This run uses the ASAP7 PDK with modified .lib files. The gates' delay, capacitance and power values were changed, so the results differ from those of the original ASAP7. The other PDK files (.lef, .gds, wire RC) are unchanged.

`src/rtl/button_debouncer.sv`:
```
// Per-key synchronise + debounce for the board push-buttons.
// Drives the core's 32-bit button word with levels and a press counter.
module button_debouncer #(
  parameter int N_BUTTONS       = 4,
  parameter int DEBOUNCE_CYCLES = 1000000,
  parameter bit ACTIVE_LOW      = 1'b1
) (
  input  logic                 clk_clk,
  input  logic                 reset_reset,
  input  logic [N_BUTTONS-1:0] key_raw,
  output logic [31:0]          button_export,
  output logic [N_BUTTONS-1:0] press_pulse,
  output logic [N_BUTTONS-1:0] release_pulse
);

  localparam int CW =
    (DEBOUNCE_CYCLES > 1) ? $clog2(DEBOUNCE_CYCLES) : 1;
  localparam logic [CW-1:0] LAST =
    CW'(DEBOUNCE_CYCLES - 1);
  localparam logic [N_BUTTONS-1:0] REL =
    ACTIVE_LOW ? '1 : '0;

  logic [N_BUTTONS-1:0] s1;
  logic [N_BUTTONS-1:0] s2;
  logic [N_BUTTONS-1:0] p;
  logic [N_BUTTONS-1:0] st;
  logic [N_BUTTONS-1:0] st_nxt;
  logic [N_BUTTONS-1:0] prs_nxt;
  logic [N_BUTTONS-1:0] rel_nxt;
  logic [CW-1:0]        cnt     [N_BUTTONS];
  logic [CW-1:0]        cnt_nxt [N_BUTTONS];
  logic [7:0]           press_cnt;

  assign p = ACTIVE_LOW ? ~s2 : s2;

  // A channel is pending whenever p differs from st
  always_comb begin
    st_nxt  = st;
    prs_nxt = '0;
    rel_nxt = '0;
    for (int i = 0; i < N_BUTTONS; i++) begin
      cnt_nxt[i] = '0;
      if (p[i] != st[i]) begin
        if (cnt[i] == LAST) begin
          st_nxt[i]  = p[i];
          prs_nxt[i] = p[i];
          rel_nxt[i] = ~p[i];
        end else begin
          cnt_nxt[i] = cnt[i] + CW'(1);
        end
      end
    end
  end

  always_ff @(posedge clk_clk) begin
    if (reset_reset) begin
      s1            <= REL;
      s2            <= REL;
      st            <= '0;
      press_pulse   <= '0;
      release_pulse <= '0;
      press_cnt     <= '0;
      for (int i = 0; i < N_BUTTONS; i++)
        cnt[i] <= '0;
    end else begin
      s1            <= key_raw;
      s2            <= s1;
      st            <= st_nxt;
      press_pulse   <= prs_nxt;
      release_pulse <= rel_nxt;
      press_cnt     <= press_cnt + 8'(|press_pulse);
      for (int i = 0; i < N_BUTTONS; i++)
        cnt[i] <= cnt_nxt[i];
    end
  end

  // Counter advances the cycle after a pulse is visible
  assign button_export =
    {16'h0, press_cnt, 8'(st)};

endmodule

```
`config.mk`:
```
export PLATFORM = asap7
export DESIGN_NAME = button_debouncer
export DESIGN_NICKNAME = d
export VERILOG_FILES = /design/src/rtl/button_debouncer.sv
export SDC_FILE = /design/constraint.sdc
export NUM_CORES = 1
export LEC_CHECK = 0
export ABC_AREA = 0
export BUFFER_PORTS_ARGS = -buffer_cell BUFx4_ASAP7_75t_R
export CAP_MARGIN = 20
export CORE_UTILIZATION = 35
export CORNER = TC
export DETAILED_ROUTE_END_ITERATION = 8
export REMOVE_ABC_BUFFERS = 1
export SYNTH_ARGS = -nofsm -noshare
export SYNTH_HDL_FRONTEND = slang
export SYNTH_SLANG_ARGS = --single-unit
export TC_NLDM_LIB_FILES = /design/modified/asap7sc7p5t_AO_RVT_TT_nldm_211120.lib /design/modified/asap7sc7p5t_INVBUF_RVT_TT_nldm_220122.lib /design/modified/asap7sc7p5t_OA_RVT_TT_nldm_211120.lib /design/modified/asap7sc7p5t_SIMPLE_RVT_TT_nldm_211120.lib /design/modified/asap7sc7p5t_SEQ_RVT_TT_nldm_220123.lib
```
`constraint.sdc`:
```
# times in ps, capacitances in fF
create_clock -name clk_clk -period 190 [get_ports clk_clk]
set_input_delay 28.5 -clock clk_clk [delete_from_list [all_inputs] [get_ports clk_clk]]
set_output_delay 28.5 -clock clk_clk [all_outputs]
set_load 0.5 [all_outputs]
```
`asap7_excerpts/config.mk`:
```
# Some lines of asap7/config.mk
# The design's config.mk overrides what is set with ?=.
export DONT_USE_CELLS          = *x1p*_ASAP7* *xp*_ASAP7*
export DONT_USE_CELLS          += SDF* ICG*
export PLACE_DENSITY ?= 0.60
export MIN_ROUTING_LAYER       ?= M2
export MIN_CLK_ROUTING_LAYER   ?= M4
export MAX_ROUTING_LAYER       ?= M7
```
`asap7_excerpts/tech.lef`:
```
# Some lines of asap7/lef/asap7_tech_1x_201209.lef
LAYER M2
  TYPE ROUTING ;
  DIRECTION HORIZONTAL ;
  WIDTH 0.018 ;
  PITCH 0.045 0.036 ;
END M2
LAYER M3
  TYPE ROUTING ;
  DIRECTION VERTICAL ;
  PITCH 0.036 ;
  WIDTH 0.018 ;
END M3
LAYER M4
  TYPE ROUTING ;
  DIRECTION HORIZONTAL ;
  PITCH 0.048 ;
  WIDTH 0.024 ;
END M4
LAYER M5
  TYPE ROUTING ;
  DIRECTION VERTICAL ;
  PITCH 0.048 ;
  WIDTH 0.024 ;
END M5
LAYER M6
  TYPE ROUTING ;
  DIRECTION HORIZONTAL ;
  PITCH 0.064 ;
  WIDTH 0.032 ;
END M6
LAYER M7
  TYPE ROUTING ;
  DIRECTION VERTICAL ;
  PITCH 0.064 ;
  WIDTH 0.032 ;
  TYPE ROUTING ;
  DIRECTION VERTICAL ;
END M7
# Some lines of asap7/lef/asap7sc7p5t_28_R_1x_220121a.lef
SITE asap7sc7p5t
  CLASS CORE ;
  SIZE 0.054 BY 0.270 ;
END asap7sc7p5t
```
`asap7_excerpts/setRC.tcl`:
```
# Some lines of asap7/setRC.tcl
# Resistance in kohm and capacitance in fF, per um of wire. Final timing uses extracted values instead.
set_layer_rc -layer M2 -resistance 4.62311E-02 -capacitance 1.84542E-01
set_layer_rc -layer M3 -resistance 3.63251E-02 -capacitance 1.53955E-01
set_layer_rc -layer M4 -resistance 2.03083E-02 -capacitance 1.89434E-01
set_layer_rc -layer M5 -resistance 1.93005E-02 -capacitance 1.71593E-01
set_layer_rc -layer M6 -resistance 1.18619E-02 -capacitance 1.76146E-01
set_layer_rc -layer M7 -resistance 1.25311E-02 -capacitance 1.47030E-01
set_wire_rc -signal -resistance 3.23151E-02 -capacitance 1.73323E-01
set_wire_rc -clock -resistance 5.13971E-02 -capacitance 1.44549E-01
```
`asap7_excerpts/modified/cells.lib`:
```
/* modified .lib (not the original values) */
/* An excerpt, not the whole library; the values are the modified ones that the flow read. Cells:
   for some kinds of gate, the type with the most total area after synthesis (run 1). Some cells of
   the worst setup path after layout (run 1) are included. Some of that path's arcs have their delay
   table, with only the index points near the path's slews and loads. Where several tables fit an
   arc's edges, the slowest sets its delay; tables that set no delay on this path are left out. The
   other tables are samples, cut to their first index points. Units and nominal conditions, the same
   in each file, are given once. Everything else is left out. */
/* /design/modified/asap7sc7p5t_AO_RVT_TT_nldm_211120.lib (modified) */
library (asap7sc7p5t_AO_RVT_TT_nldm_211120) {
  delay_model : table_lookup;
  capacitive_load_unit (1,ff);
  leakage_power_unit : "1pW";
  time_unit : "1ps";
  voltage_unit : "1V";
  nom_voltage : 0.7;
  lu_table_template (delay_template_7x7_x1) {
    variable_1 : input_net_transition;
    variable_2 : total_output_net_capacitance;
  }
  cell (AO31x2_ASAP7_75t_R) {
    area : 0.23328;
    leakage_power () {
      value : 336.035;
    }
    pin (Y) {
      direction : output;
      function : "(A1 * A2 * A3) + (B)";
      timing () {
        related_pin : "A1";
        timing_sense : positive_unate;
        timing_type : combinational;
        cell_rise (delay_template_7x7_x1) {
          index_1 ("5, 10, 20");
          index_2 ("1.44, 2.88, 5.76");
          values ( \
            "13.5799, 16.003, 20.2012", \
            "14.4688, 16.8869, 21.085", \
            "16.4472, 18.8627, 23.0551" \
          );
        }
      }
    }
    pin (A1) {
      direction : input;
      capacitance : 1.05218;
      rise_capacitance : 1.04071;
      fall_capacitance : 1.05218;
    }
    pin (A2) {
      direction : input;
      capacitance : 0.979393;
      rise_capacitance : 0.979393;
      fall_capacitance : 0.977541;
    }
    pin (A3) {
      direction : input;
      capacitance : 0.969618;
      rise_capacitance : 0.969618;
      fall_capacitance : 0.96692;
    }
    pin (B) {
      direction : input;
      capacitance : 0.866186;
      rise_capacitance : 0.866186;
      fall_capacitance : 0.865019;
    }
  }
}
/* /design/modified/asap7sc7p5t_INVBUF_RVT_TT_nldm_220122.lib (modified) */
library (asap7sc7p5t_INVBUF_RVT_TT_nldm_211120) {
  lu_table_template (delay_template_7x7_x1) {
    variable_1 : input_net_transition;
    variable_2 : total_output_net_capacitance;
  }
  power_lut_template (power_template_7x7_x1) {
    variable_1 : input_transition_time;
    variable_2 : total_output_net_capacitance;
  }
  cell (BUFx2_ASAP7_75t_R) {
    area : 0.0729;
    leakage_power () {
      value : 296.044;
    }
    pin (Y) {
      direction : output;
      function : "A";
      timing () {
        related_pin : "A";
        timing_sense : positive_unate;
        timing_type : combinational;
        cell_rise (delay_template_7x7_x1) {
          index_1 ("5, 10");
          index_2 ("1.44, 2.88, 5.76");
          values ( \
            "9.76929, 11.682, 15.1287", \
            "10.7948, 12.6673, 16.1771" \
          );
        }
      }
      internal_power () {
        related_pin : "A";
        rise_power (power_template_7x7_x1) {
          index_1 ("5, 10, 20");
          index_2 ("1.44, 2.88");
          values ( \
            "0.163365, 0.171178", \
            "0.159939, 0.167103", \
            "0.152807, 0.15738" \
          );
        }
      }
    }
    pin (A) {
      direction : input;
      capacitance : 0.42208;
      rise_capacitance : 0.42208;
      fall_capacitance : 0.422042;
    }
  }
  cell (INVx1_ASAP7_75t_R) {
    area : 0.04374;
    leakage_power () {
      value : 125.339;
    }
    pin (Y) {
      direction : output;
      function : "!A";
      timing () {
        related_pin : "A";
        timing_sense : negative_unate;
        timing_type : combinational;
        cell_rise (delay_template_7x7_x1) {
          index_1 ("5, 10");
          index_2 ("0.72, 1.44, 2.88");
          values ( \
            "3.66079, 5.21586, 8.25502", \
            "4.61066, 6.15643, 9.17584" \
          );
        }
      }
    }
    pin (A) {
      direction : input;
      capacitance : 0.471145;
      rise_capacitance : 0.471145;
      fall_capacitance : 0.470932;
    }
  }
}
/* /design/modified/asap7sc7p5t_OA_RVT_TT_nldm_211120.lib (modified) */
library (asap7sc7p5t_OA_RVT_TT_nldm_211120) {
  lu_table_template (delay_template_7x7_x1) {
    variable_1 : input_net_transition;
    variable_2 : total_output_net_capacitance;
  }
  cell (OA211x2_ASAP7_75t_R) {
    area : 0.11664;
    pin (Y) {
      direction : output;
      function : "(A1 * B * C) + (A2 * B * C)";
      timing () {
        related_pin : "C";
        timing_sense : positive_unate;
        timing_type : combinational;
        when : "(A1 * A2 * B)";
        cell_fall (delay_template_7x7_x1) {
          index_1 ("10, 20");
          index_2 ("1.44, 2.88");
          values ( \
            "35.1696, 38.881", \
            "38.3146, 42.0221" \
          );
        }
      }
    }
    pin (A1) {
      direction : input;
      capacitance : 0.405116;
      rise_capacitance : 0.400992;
      fall_capacitance : 0.405116;
    }
    pin (A2) {
      direction : input;
      capacitance : 0.429034;
      rise_capacitance : 0.42882;
      fall_capacitance : 0.429034;
    }
    pin (B) {
      direction : input;
      capacitance : 0.326864;
      rise_capacitance : 0.326864;
      fall_capacitance : 0.321666;
    }
    pin (C) {
      direction : input;
      capacitance : 0.335697;
      rise_capacitance : 0.335697;
      fall_capacitance : 0.32856;
    }
  }
  cell (OA31x2_ASAP7_75t_R) {
    area : 0.2187;
    pin (Y) {
      direction : output;
      function : "(A1 * B1) + (A2 * B1) + (A3 * B1)";
      timing () {
        related_pin : "A3";
        timing_sense : positive_unate;
        timing_type : combinational;
        cell_fall (delay_template_7x7_x1) {
          index_1 ("20, 40");
          index_2 ("1.44, 2.88");
          values ( \
            "25.2713, 28.485", \
            "29.9508, 33.2589" \
          );
        }
      }
    }
    pin (A1) {
      direction : input;
      capacitance : 0.731857;
      rise_capacitance : 0.718417;
      fall_capacitance : 0.731857;
    }
    pin (A2) {
      direction : input;
      capacitance : 0.735643;
      rise_capacitance : 0.723549;
      fall_capacitance : 0.735643;
    }
    pin (A3) {
      direction : input;
      capacitance : 0.882821;
      rise_capacitance : 0.882821;
      fall_capacitance : 0.881601;
    }
    pin (B1) {
      direction : input;
      capacitance : 0.416494;
      rise_capacitance : 0.416494;
      fall_capacitance : 0.410061;
    }
  }
  cell (OAI21x1_ASAP7_75t_R) {
    area : 0.11664;
    leakage_power () {
      value : 238.144;
    }
    pin (Y) {
      direction : output;
      function : "(!A1 * !A2) + (!B)";
    }
    pin (A1) {
      direction : input;
      capacitance : 0.923292;
      rise_capacitance : 0.923292;
      fall_capacitance : 0.910552;
    }
    pin (A2) {
      direction : input;
      capacitance : 0.790573;
      rise_capacitance : 0.790573;
      fall_capacitance : 0.79051;
    }
    pin (B) {
      direction : input;
      capacitance : 1.03807;
      rise_capacitance : 1.0363;
      fall_capacitance : 1.03807;
    }
  }
}
/* /design/modified/asap7sc7p5t_SIMPLE_RVT_TT_nldm_211120.lib (modified) */
library (asap7sc7p5t_SIMPLE_RVT_TT_nldm_211120) {
  lu_table_template (delay_template_7x7_x1) {
    variable_1 : input_net_transition;
    variable_2 : total_output_net_capacitance;
  }
  power_lut_template (power_template_7x7_x1) {
    variable_1 : input_transition_time;
    variable_2 : total_output_net_capacitance;
  }
  cell (AND3x1_ASAP7_75t_R) {
    area : 0.08748;
    leakage_power () {
      value : 143.079;
    }
    pin (Y) {
      direction : output;
      function : "(A * B * C)";
      timing () {
        related_pin : "A";
        timing_sense : positive_unate;
        timing_type : combinational;
        cell_rise (delay_template_7x7_x1) {
          index_1 ("5, 10, 20");
          index_2 ("0.72, 1.44");
          values ( \
            "11.3897, 13.3565", \
            "12.0635, 14.0549", \
            "13.5539, 15.488" \
          );
        }
      }
      internal_power () {
        related_pin : "C";
        rise_power (power_template_7x7_x1) {
          index_1 ("5, 10");
          index_2 ("0.72, 1.44");
          values ( \
            "0.0942268, 0.0983371", \
            "0.0911282, 0.0950502" \
          );
        }
      }
    }
    pin (A) {
      direction : input;
      capacitance : 0.401033;
      rise_capacitance : 0.400589;
      fall_capacitance : 0.401033;
    }
    pin (B) {
      direction : input;
      capacitance : 0.37605;
      rise_capacitance : 0.37605;
      fall_capacitance : 0.367949;
    }
    pin (C) {
      direction : input;
      capacitance : 0.375557;
      rise_capacitance : 0.375557;
      fall_capacitance : 0.366708;
    }
  }
  cell (NAND2x1_ASAP7_75t_R) {
    area : 0.08748;
    leakage_power () {
      value : 130.467;
    }
    pin (Y) {
      direction : output;
      function : "(!A) + (!B)";
      timing () {
        related_pin : "A";
        timing_sense : negative_unate;
        timing_type : combinational;
        cell_rise (delay_template_7x7_x1) {
          index_1 ("5, 10, 20");
          index_2 ("0.72, 1.44, 2.88");
          values ( \
            "9.96202, 12.8076, 18.3579", \
            "11.6088, 14.5478, 20.0796", \
            "15.1207, 18.0043, 23.6046" \
          );
        }
      }
    }
    pin (A) {
      direction : input;
      capacitance : 0.653521;
      rise_capacitance : 0.653521;
      fall_capacitance : 0.629621;
    }
    pin (B) {
      direction : input;
      capacitance : 0.653618;
      rise_capacitance : 0.652636;
      fall_capacitance : 0.653618;
    }
  }
  cell (NOR3x1_ASAP7_75t_R) {
    area : 0.16038;
    leakage_power () {
      value : 113.36;
    }
    pin (Y) {
      direction : output;
      function : "(!A * !B * !C)";
      timing () {
        related_pin : "A";
        timing_sense : negative_unate;
        timing_type : combinational;
        cell_rise (delay_template_7x7_x1) {
          index_1 ("5, 10");
          index_2 ("0.72, 1.44, 2.88");
          values ( \
            "7.88048, 10.4499, 15.441", \
            "9.03869, 11.6794, 16.6334" \
          );
        }
      }
    }
    pin (A) {
      direction : input;
      capacitance : 1.28952;
      rise_capacitance : 1.28952;
      fall_capacitance : 1.2865;
    }
    pin (B) {
      direction : input;
      capacitance : 1.25265;
      rise_capacitance : 1.20243;
      fall_capacitance : 1.25265;
    }
    pin (C) {
      direction : input;
      capacitance : 1.2105;
      rise_capacitance : 1.15498;
      fall_capacitance : 1.2105;
    }
  }
  cell (OR3x1_ASAP7_75t_R) {
    area : 0.08748;
    leakage_power () {
      value : 115.58;
    }
    pin (Y) {
      direction : output;
      function : "(A) + (B) + (C)";
    }
    pin (A) {
      direction : input;
      capacitance : 0.449547;
      rise_capacitance : 0.449547;
      fall_capacitance : 0.447953;
    }
    pin (B) {
      direction : input;
      capacitance : 0.420327;
      rise_capacitance : 0.411725;
      fall_capacitance : 0.420327;
    }
    pin (C) {
      direction : input;
      capacitance : 0.420544;
      rise_capacitance : 0.411139;
      fall_capacitance : 0.420544;
    }
  }
  cell (OR5x1_ASAP7_75t_R) {
    area : 0.11664;
    pin (Y) {
      direction : output;
      function : "(A) + (B) + (C) + (D) + (E)";
      timing () {
        related_pin : "D";
        timing_sense : positive_unate;
        timing_type : combinational;
        cell_fall (delay_template_7x7_x1) {
          index_1 ("10, 20, 40");
          index_2 ("2.88, 5.76");
          values ( \
            "43.7939, 52.8195", \
            "45.3351, 54.3472", \
            "48.0264, 57.0396" \
          );
        }
      }
      timing () {
        related_pin : "E";
        timing_sense : positive_unate;
        timing_type : combinational;
        cell_fall (delay_template_7x7_x1) {
          index_1 ("10, 20");
          index_2 ("0.72, 1.44");
          values ( \
            "35.3629, 38.7988", \
            "36.7952, 40.2351" \
          );
        }
      }
    }
    pin (A) {
      direction : input;
      capacitance : 0.392662;
      rise_capacitance : 0.392662;
      fall_capacitance : 0.391626;
    }
    pin (B) {
      direction : input;
      capacitance : 0.356947;
      rise_capacitance : 0.348199;
      fall_capacitance : 0.356947;
    }
    pin (C) {
      direction : input;
      capacitance : 0.355685;
      rise_capacitance : 0.346685;
      fall_capacitance : 0.355685;
    }
    pin (D) {
      direction : input;
      capacitance : 0.356163;
      rise_capacitance : 0.347351;
      fall_capacitance : 0.356163;
    }
    pin (E) {
      direction : input;
      capacitance : 0.384517;
      rise_capacitance : 0.375067;
      fall_capacitance : 0.384517;
    }
  }
  cell (TIELOx1_ASAP7_75t_R) {
    area : 0.04374;
    leakage_power () {
      value : 2.6655;
    }
    pin (L) {
      direction : output;
      function : "0";
    }
  }
  cell (XOR2x2_ASAP7_75t_R) {
    area : 0.16038;
    leakage_power () {
      value : 308.691;
    }
    pin (Y) {
      direction : output;
      function : "(A * !B) + (!A * B)";
      timing () {
        related_pin : "A";
        timing_sense : positive_unate;
        timing_type : combinational;
        when : "!B";
        cell_rise (delay_template_7x7_x1) {
          index_1 ("5, 10");
          index_2 ("1.44, 2.88, 5.76");
          values ( \
            "17.022, 19.9089, 24.8565", \
            "17.9134, 20.7983, 25.7458" \
          );
        }
      }
    }
    pin (A) {
      direction : input;
      capacitance : 0.644586;
      rise_capacitance : 0.587403;
      fall_capacitance : 0.644586;
    }
    pin (B) {
      direction : input;
      capacitance : 0.680422;
      rise_capacitance : 0.680422;
      fall_capacitance : 0.675036;
    }
  }
}
/* /design/modified/asap7sc7p5t_SEQ_RVT_TT_nldm_220123.lib (modified) */
library (asap7sc7p5t_SEQ_RVT_TT_nldm_220123) {
  lu_table_template (delay_template_7x7) {
    variable_1 : input_net_transition;
    variable_2 : total_output_net_capacitance;
  }
  power_lut_template (passive_power_template_7x1) {
    variable_1 : input_transition_time;
  }
  cell (DFFHQNx1_ASAP7_75t_R) {
    area : 0.2916;
    leakage_power () {
      value : 289.469;
    }
    pin (QN) {
      direction : output;
      function : "IQN";
      timing () {
        related_pin : "CLK";
        timing_sense : non_unate;
        timing_type : rising_edge;
        cell_fall (delay_template_7x7) {
          index_1 ("10, 20, 40");
          index_2 ("0.72, 1.44, 2.88");
          values ( \
            "27.8098, 30.8962, 35.803", \
            "29.74, 32.8272, 37.733", \
            "33.0661, 36.1487, 41.0534" \
          );
        }
      }
    }
    pin (CLK) {
      direction : input;
      capacitance : 0.450999;
      rise_capacitance : 0.450744;
      fall_capacitance : 0.450999;
      internal_power () {
        when : "(!D * !QN)";
        fall_power (passive_power_template_7x1) {
          index_1 ("5, 10");
          values ( \
            "0.441854, 0.439212" \
          );
        }
      }
    }
    pin (D) {
      direction : input;
      capacitance : 0.530881;
      rise_capacitance : 0.530881;
      fall_capacitance : 0.527921;
    }
    ff (IQN,IQNN) {
      clocked_on : "CLK";
      next_state : "!D";
    }
  }
}
```
Results with the modified .lib:
==> After elaboration in Yosys (flattened, before gate mapping) <==
Memory sizes are Yosys's and may differ from the RTL's.
Cells that the tools add are included.
{ "word_totals": {"n_memories": 1, "out_inout_bits": 40, "latch_bits": 0, "ramBits": 80, "mem_bits_ro": 0, "word_cells": 70, "register_bits": 28} }
{ "classes": {"reduce_logical": 9, "n_shift": 0, "div": 0, "n_eq_ne": 8, "mul": 0, "mux": 15, "add_sub_neg": 5, "bitwise_logic": 17, "magnitude_cmp": 0} }
{ "memory_table": {"columns": ["name", "words", "width", "read_ports", "rd_ports_with_merged_regs", "wr", "line", "source"], "rows": [
  ["cnt", 4, 20, 4, 0, 4, "30", "logic [CW-1:0] cnt [N_BUTTONS];"]
]} }
{ "ops": {"columns": ["operator", "count"], "rows": [
  ["$mux W20", 12],
  ["$add A20 B1 Y20 const B", 4],
  ["$eq A20 B20 Y1 const B", 4],
  ["$not A1 Y1", 12],
  ["$reduce_or A3 Y1", 4],
  ["$add A8 B1 Y8", 1],
  ["$reduce_and A2 Y1", 4],
  ["$ne A1 B1 Y1", 4],
  ["$not A4 Y4", 1],
  ["$or A1 B1 Y1", 4],
  ["$reduce_or A4 Y1", 1],
  ["$mux W1", 3]
]} }

==> Depth between registers and ports, before layout <==
Gate-level depths: netlist (run 1).
An unclocked memory read counts as a cell.
{ "logic_depth": {"ltp_word": 5, "depth_mapped": 8, "ltp_nobuf": 4} }

==> Worst setup path after synthesis (run 1) <==
OpenSTA, ideal clock, no wires.
{ "synth_path": {"path_type": "register to register", "from": "memory cnt[3][2] (netlist name)", "to": "memory cnt[3][12] (netlist name)", "path_buffers": 2, "period_less_slack_ps": 196.5, "required_ps": 187.5, "stages_incl_launch_ff": 7, "slack_ps": -6.5, "t_arrival_ps": 194.0, "cell_sequence": "DFFHQNx1 -> OR5x1 -> BUFx3 -> OR5x1 -> OA31x2 -> OA211x2 -> BUFx6f"} }
{ "synth_rtl": {"columns": ["item", "line"], "rows": [
  ["start: declaration", "30"]
]} }

==> The excerpt's cells in the synthesized netlist (run 1) <==
{ "synth_cells_by_type": {"columns": ["lib_cell", "count", "total_area_um2"], "rows": [
  ["DFFHQNx1", 108, 31.493],
  ["BUFx2", 117, 8.529],
  ["AND3x1", 55, 4.811],
  ["OAI21x1", 40, 4.666],
  ["OR3x1", 42, 3.674],
  ["NAND2x1", 39, 3.412],
  ["OA211x2", 27, 3.149],
  ["XOR2x2", 11, 1.764],
  ["INVx1", 38, 1.662],
  ["NOR3x1", 7, 1.123],
  ["OR5x1", 8, 0.933],
  ["OA31x2", 4, 0.875],
  ["AO31x2", 2, 0.467],
  ["TIELOx1", 1, 0.044],
  ["other types (11)", 101, 10.308],
  ["all cells", 600, 76.910]
]} }

==> Cell delays on the worst setup path of the routed design (run 1) <==
With extracted wires. A load is pins plus wire; the timer also models wire resistance, so a delay can differ from the table's value at that load.
{ "layout_path_start": {"path_type": "register to register", "launch_clk_at_ps": 36.0} }
{ "layout_path_arcs": {"columns": ["lib_cell", "pins", "edges", "wire_delay_in_ps", "input_transition_ps", "load_fF", "cell_delay_ps", "out_arrival_ps"], "rows": [
  ["DFFHQNx1", "CLK->QN", "rise->fall", 0.0, 17.7, 1.08, 30.8, 66.9],
  ["OR5x1", "E->Y", "fall->fall", 0.1, 12.8, 1.21, 38.1, 105.0],
  ["OR5x1", "D->Y", "fall->fall", 0.1, 15.1, 3.94, 47.8, 153.0],
  ["OA31x2", "A3->Y", "fall->fall", 0.2, 30.5, 2.51, 30.1, 183.3],
  ["OA211x2", "C->Y", "fall->fall", 0.2, 15.7, 0.68, 35.0, 218.5]
]} }
{ "layout_path_end": {"t_arrival_ps": 218.5, "required_ps": 222.6, "slack_ps": 4.1} }

Results with the modified .lib:
==> results.py, run 1 <==
metrics = {
    "floorplan": {
        "die_h_microns": 16.82,
        "die_area_sq_um": 283.0,
        "rows": 54,
        "core_area_sq_um": 215.7,
        "pin_count": 46,
        "initial_utilization_pct": 35.65,
        "die_w_microns": 16.82,
    },
    "timing": {
        "setup_tns_ps": 0,
        "max_freq_mhz": 5379,
        "slew_headroom_pct": 85.65,
        "setup_viol": 0,
        "period_share_pct": 97.85,
        "clock-skew-final_ps": 2.762,
        "min_period_ps": 185.9,
        "tightest_slew_ps": 45.91,
        "grt_setup_unrepaired": "yes",
        "slew_viol_final": 0,
        "hold_viol": 0,
    },
    "route": {
        "m2Wirelength_microns": 482,
        "route.detailed.drc": 0,
        "routed_wl_microns": 1115,
        "wl_per_cell_microns": 1.667,
        "viasPerCell": 6.586,
        "m4_length_microns": 65,
        "route.m3.wl_microns": 530,
        "first_pass_iters": 3,
        "vias": 4406,
        "drtIter0Drc": 120,
        "drtAntennaViolNets": 0,
    },
    "worst_setup_path": {
        "worst_path_largest_cell_delay_ps": 48,
        "setup.worst_path.start_class": "flop",
        "path_cells": "OR5x1, OR5x1, OA31x2, OA211x2",
        "end_kind": "flop",
        "crit_required_ps": 223,
        "worst_path_most_repeated_cell": "OR5x1",
        "crit_type": "reg -> reg",
        "path_max_fanout": 4,
        "cp_slowest_cell": "OR5x1",
        "critPathArrivalTime_ps": 219,
    },
    "global_route": {
        "first_global_vias": 4306,
        "grt_max_degree": 19,
        "grt_use_total_pct": 4.845,
        "grt-ovfl-total": 0,
        "grt_pass1_wl_microns": 1849,
    },
    "cts": {
        "cts-resized-gates": 0,
        "cts_buffer_depth": 2,
        "tritoncts": "done",
        "cts_sinks": 108,
        "cts_hold_buf": 0,
        "cts_root_buffer": "BUFx4",
        "cts.htree.levels": 3,
        "clkLatencyLatePin_ps": 36,
        "cts_setup_buffers": 0,
        "path_clk_slew_ps": 18,
        "cts_made_buffers": 9,
    },
    "yosys": {
        "ys_seq_area_share_pct": 40.95,
        "ys_types": 25,
        "yosysWarnings": 1,
        "synth_area_per_cell_sq_um": 0.1282,
        "synthCells": 600,
        "ys_ff_latch": 108,
        "syn_area_sq_um": 76.91,
    },
    "cells_and_area": {
        "regArea_sq_um": 31.49,
        "final_common_cell": "DFFHQNx1",
        "n_fill_cell": 979,
        "syn2layout_area_growth_pct": 1.517,
        "multiInputGateArea_sq_um": 34.29,
        "fin_util_pct": 36.19,
        "mostFrequentLayoutCells": "DFFHQNx1, AND3x1, OR3x1, OAI21x1, NAND2x1",
        "layout-drive-gt1-share_pct": 29.41,
        "antenna_cells": 0,
        "nets": 562,
    },
    "power": {
        "totalPowerFinal_mw": 0.8692,
        "pwr_density_cell_nw_per_um2": 11130,
        "ir_drop_v": 0.002880,
        "leakage_nw": 109.8,
    },
    "placement": {
        "dpl.hpwl_microns": 824.3,
        "io_buffers": 25,
        "place.gp.congestion": 0.5502,
    },
    "job": {
        "maxCapViolations": 0,
    },
    "outcome": {
        "status": "finished clean",
    },
    "worst_hold_path": {
        "hp-class": "in -> reg",
    },
}
## per-stage QoR
| stage | setup WS, ps | hold WS (ps) | cell area [sq um] | cells |
|---|---|---|---|---|
| after floorplan | -12.92 | 27.70 | 68.10 | 494 |
| after global placement | 6.316 | 28.26 | 75.82 | 650 |
| after detailed placement | 3.766 | 28.39 | 75.82 | 650 |
| after CTS | 1.006 | 10.52 | 77.68 | 666 |
| after global routing | -0.4029 | 9.084 | 78.08 | 669 |
| final | 4.086 | 11.99 | 78.08 | 669 |
## cell type report
type | count | area share [%]
repair buffers | 50 | 6.069
flip-flops and latches | 108 | 40.34
tie cells | 20 | 1.120
clock inverters | 7 | 1.214
well taps | 108 | 4.034
inverters | 38 | 2.129
clock buffers | 9 | 1.176
multi-input cells | 329 | 43.92
## worst max-delay path: cells and delay by family, from the launching register on
family             cells  cell delay (ps)
and+or+nand+nor        2               86
AOI/OAI and AO/OA      2               65
DFF                    1               31
## routing by layer
metal,part of all wire (%),vias to the layer above,GRT usage (%)
M5,3.3,0,2.089
M1,-,1835,-
M3,48,192,9.390
M2,43,2348,10.89
M6,0,0,0
M7,0,-,0
M4,5.8,31,1.321
## final timing paths
| kind | from | end | slack (ps) | cells after the start |
|---|---|---|---|---|
| max | cnt[3][0] | cnt[3][12] | 4 | 4 |
| min | key_raw[2] | s1[2] | 12 | 2 |
| max reg2reg | cnt[3][0] | cnt[3][12] | 4 | 4 |
| min reg2reg | s1[3] | s2[3] | 28 | 1 |
## synthesized netlist by cell type, drive strengths merged
library cell / instances / share of area [%]
BUF: 125 / 13
DFFHQN: 108 / 41
AND3: 55 / 6.3
OR3: 42 / 4.8
OAI21: 40 / 6.1
NAND2: 39 / 4.4
INV: 38 / 2.2
OR4: 28 / 3.7
OA211: 27 / 4.1
OR2: 25 / 2.8
AND2: 23 / 2.6
XOR2: 11 / 2.3
OR5: 8 / 1.2
NOR3: 7 / 1.5
XNOR2: 6 / 1.3
OA31: 4 / 1.1
AND4: 3 / 0.40
NOR2: 3 / 0.34
AO21: 2 / 0.23
AO31: 2 / 0.61
NAND3: 2 / 0.42
AOI21: 1 / 0.15
TIELO: 1 / 0.057
## power breakdown
group | total, mW | switching (mW) | internal, mW | leakage (nW)
clock | 0.329 | 0.225 | 0.104 | 4.58
sequential | 0.522 | 0.00204 | 0.520 | 29.8
combinational | 0.0180 | 0.00913 | 0.00875 | 75.5
## kinds of logic after synthesis
family / Yosys count / synth area share [%]
XOR/XNOR: 17 / 3.545
flip-flops: 108 / 40.95
other: 1 / 0.05687
AND/OR/NAND/NOR: 235 / 28.47
AO/OA/AOI/OAI: 76 / 12.28
buffers and inverters: 163 / 14.69
## registers in the layout, summed over array words and instances (netlist names)
signal and count:
cnt 80, press_cnt 8, press_pulse 4, release_pulse 4, s1 4, s2 4, st 4
(Power assumes the default switching activity.)
==> run 2, diff against run 1 <==
BUFFER_PORTS_ARGS = -buffer_cell BUFx2_ASAP7_75t_R   (was -buffer_cell BUFx4_ASAP7_75t_R)
SKIP_LAST_GASP = 1   (was not set)
Results with the modified .lib:
==> results.py, run 2 (synthesized netlist as in run 1, its figures left out) <==
metrics = {
    "floorplan": {
        "initial_utilization_pct": 35.65,
        "die_h_microns": 16.82,
        "die_w_microns": 16.82,
        "core_area_sq_um": 215.7,
        "die_area_sq_um": 283.0,
        "pin_count": 46,
        "rows": 54,
    },
    "route": {
        "wl_per_cell_microns": 1.636,
        "drtIter0Drc": 113,
        "route.detailed.drc": 0,
        "routed_wl_microns": 1091,
        "drtAntennaViolNets": 0,
        "first_pass_iters": 4,
        "viasPerCell": 6.588,
        "vias": 4394,
    },
    "worst_setup_path": {
        "crit_family": "simple AND/OR/NAND/NOR gates",
        "crit_type": "reg -> reg",
        "cp.buffers_inverters": 0,
        "rrSetupSlack_ps": 5,
        "setup.worst_path.start_class": "flop",
        "end_kind": "flop",
        "path_cells": "OR5x1, OR5x1, OA31x2, OA211x2",
        "worstSetupStartpoint": "cnt[3][3]",
        "critPathArrivalTime_ps": 218,
        "crit_required_ps": 222,
        "worst_path_largest_cell_delay_ps": 47,
        "worstReg2RegEnd": "cnt[3][15]",
        "crit_cells": 4,
        "r2r_start": "cnt[3][3]",
        "r2r_cells": 4,
        "crit_end": "cnt[3][15]",
        "worst_path_most_repeated_cell": "OR5x1",
        "path_max_fanout": 5,
        "cp_slowest_cell": "OR5x1",
    },
    "global_route": {
        "grt_pass1_wl_microns": 1801,
        "grt_max_degree": 17,
        "grt_use_total_pct": 4.706,
        "grt-ovfl-total": 0,
        "first_global_vias": 4146,
    },
    "worst_hold_path": {
        "hp-class": "in -> reg",
        "hp-start": "key_raw[3]",
    },
    "placement": {
        "place.gp.congestion": 0.5318,
        "placed_cells": 649,
        "io_buffers": 25,
        "dpl.hpwl_microns": 813.7,
        "preCtsSetupSlack_ps": 3.950,
    },
    "timing": {
        "grt_setup_unrepaired": "no",
        "setup_slack_ps": 4.666,
        "clock-skew-final_ps": 2.526,
        "slew_headroom_pct": 82.76,
        "hold_viol": 0,
        "min_period_ps": 185.3,
        "setup_viol": 0,
        "period_share_pct": 97.54,
        "slew_viol_final": 0,
        "fin_hold_ws_ps": 7.990,
        "max_freq_mhz": 5396,
        "tightest_slew_ps": 55.17,
    },
    "power": {
        "ir_drop_v": 0.002767,
        "pwr_density_cell_nw_per_um2": 10970,
        "leakage_nw": 103.8,
        "totalPowerFinal_mw": 0.8446,
    },
    "cells_and_area": {
        "n_fill_cell": 989,
        "nets": 561,
        "antenna_cells": 0,
        "reg_top3": "cnt (80), press_cnt (8)",
        "final_common_cell": "DFFHQNx1",
        "syn2layout_area_growth_pct": 0.1144,
        "largest_reg_flops": 80,
        "top_register": "cnt",
        "fin_cells": 667,
        "mostFrequentLayoutCells": "DFFHQNx1, AND3x1, OR3x1, INVx1, OAI21x1",
        "layout-drive-gt1-share_pct": 28.62,
    },
    "cts": {
        "cts_root_buffer": "BUFx4",
        "clkLatencyLatePin_ps": 36,
        "cts_sinks": 108,
        "cts_buffer_depth": 2,
        "cts_made_buffers": 9,
        "path_clk_slew_ps": 17,
        "tritoncts": "done",
        "cts.htree.levels": 3,
    },
    "job": {
        "maxCapViolations": 0,
    },
    "outcome": {
        "status": "finished clean",
    },
}
[run 2: where the power goes]
| group | internal [mW] | switching, mW | leakage [nW] |
|---|---|---|---|
| clock | 0.0954 | 0.210 | 3.58 |
| combinational | 0.00743 | 0.00884 | 70.4 |
| sequential | 0.521 | 0.00222 | 29.8 |
[run 2: what timing repair did]
| action | in CTS | in global routing |
|---|---|---|
| endpoints found under the setup margin | 0 | 7 |
| hold buffers | 0 | 0 |
| setup buffers | 0 | 2 |
| gates resized for setup | 0 | 0 |
[run 2: layout make-up]
class,count,area [sq um],area share [%]
Multi-Input combinational cell,329,34.29,44.54
Sequential cell,108,31.49,40.90
Timing Repair Buffer,49,3.922,5.094
Tap cell,108,3.149,4.090
Inverter,38,1.662,2.159
Clock buffer,9,0.9185,1.193
Tie cell,20,0.8748,1.136
Clock inverter,6,0.6853,0.8900
[run 2: metal layers]
layer  vias to the layer above  routed length [microns]  GRT usage (%)  share of wire (%)
M5                           0                       32          1.757                2.9
M1                        1832                        -              -                  -
M2                        2374                      471          10.82                 43
M3                         159                      523          9.156                 48
M6                           0                        0              0                  0
M4                          29                       64          1.252                5.9
M7                           -                        0              0                  0
[run 2: how the worst min path moves through the flow]
stage          slack (ps)  cells past startpoint    end
2_1_floorplan          28                      1  s2[0]
3_3_place_gp           28                      1  s2[3]
3_5_place_dp           28                      1  s2[3]
4_1_cts                 7                      2  s1[3]
5_1_grt                 6                      2  s1[3]
6_report                8                      2  s1[3]
[run 2: stage by stage]
stage               instance area, sq um  setup TNS (ps)  util, %
floorplan                          68.10          -90.45        -
global placement                   75.00               0    34.77
detailed placement                 75.00               0    34.77
CTS                                76.60               0    35.51
global route                       77.00               0    35.69
finish                             77.00               0    35.69
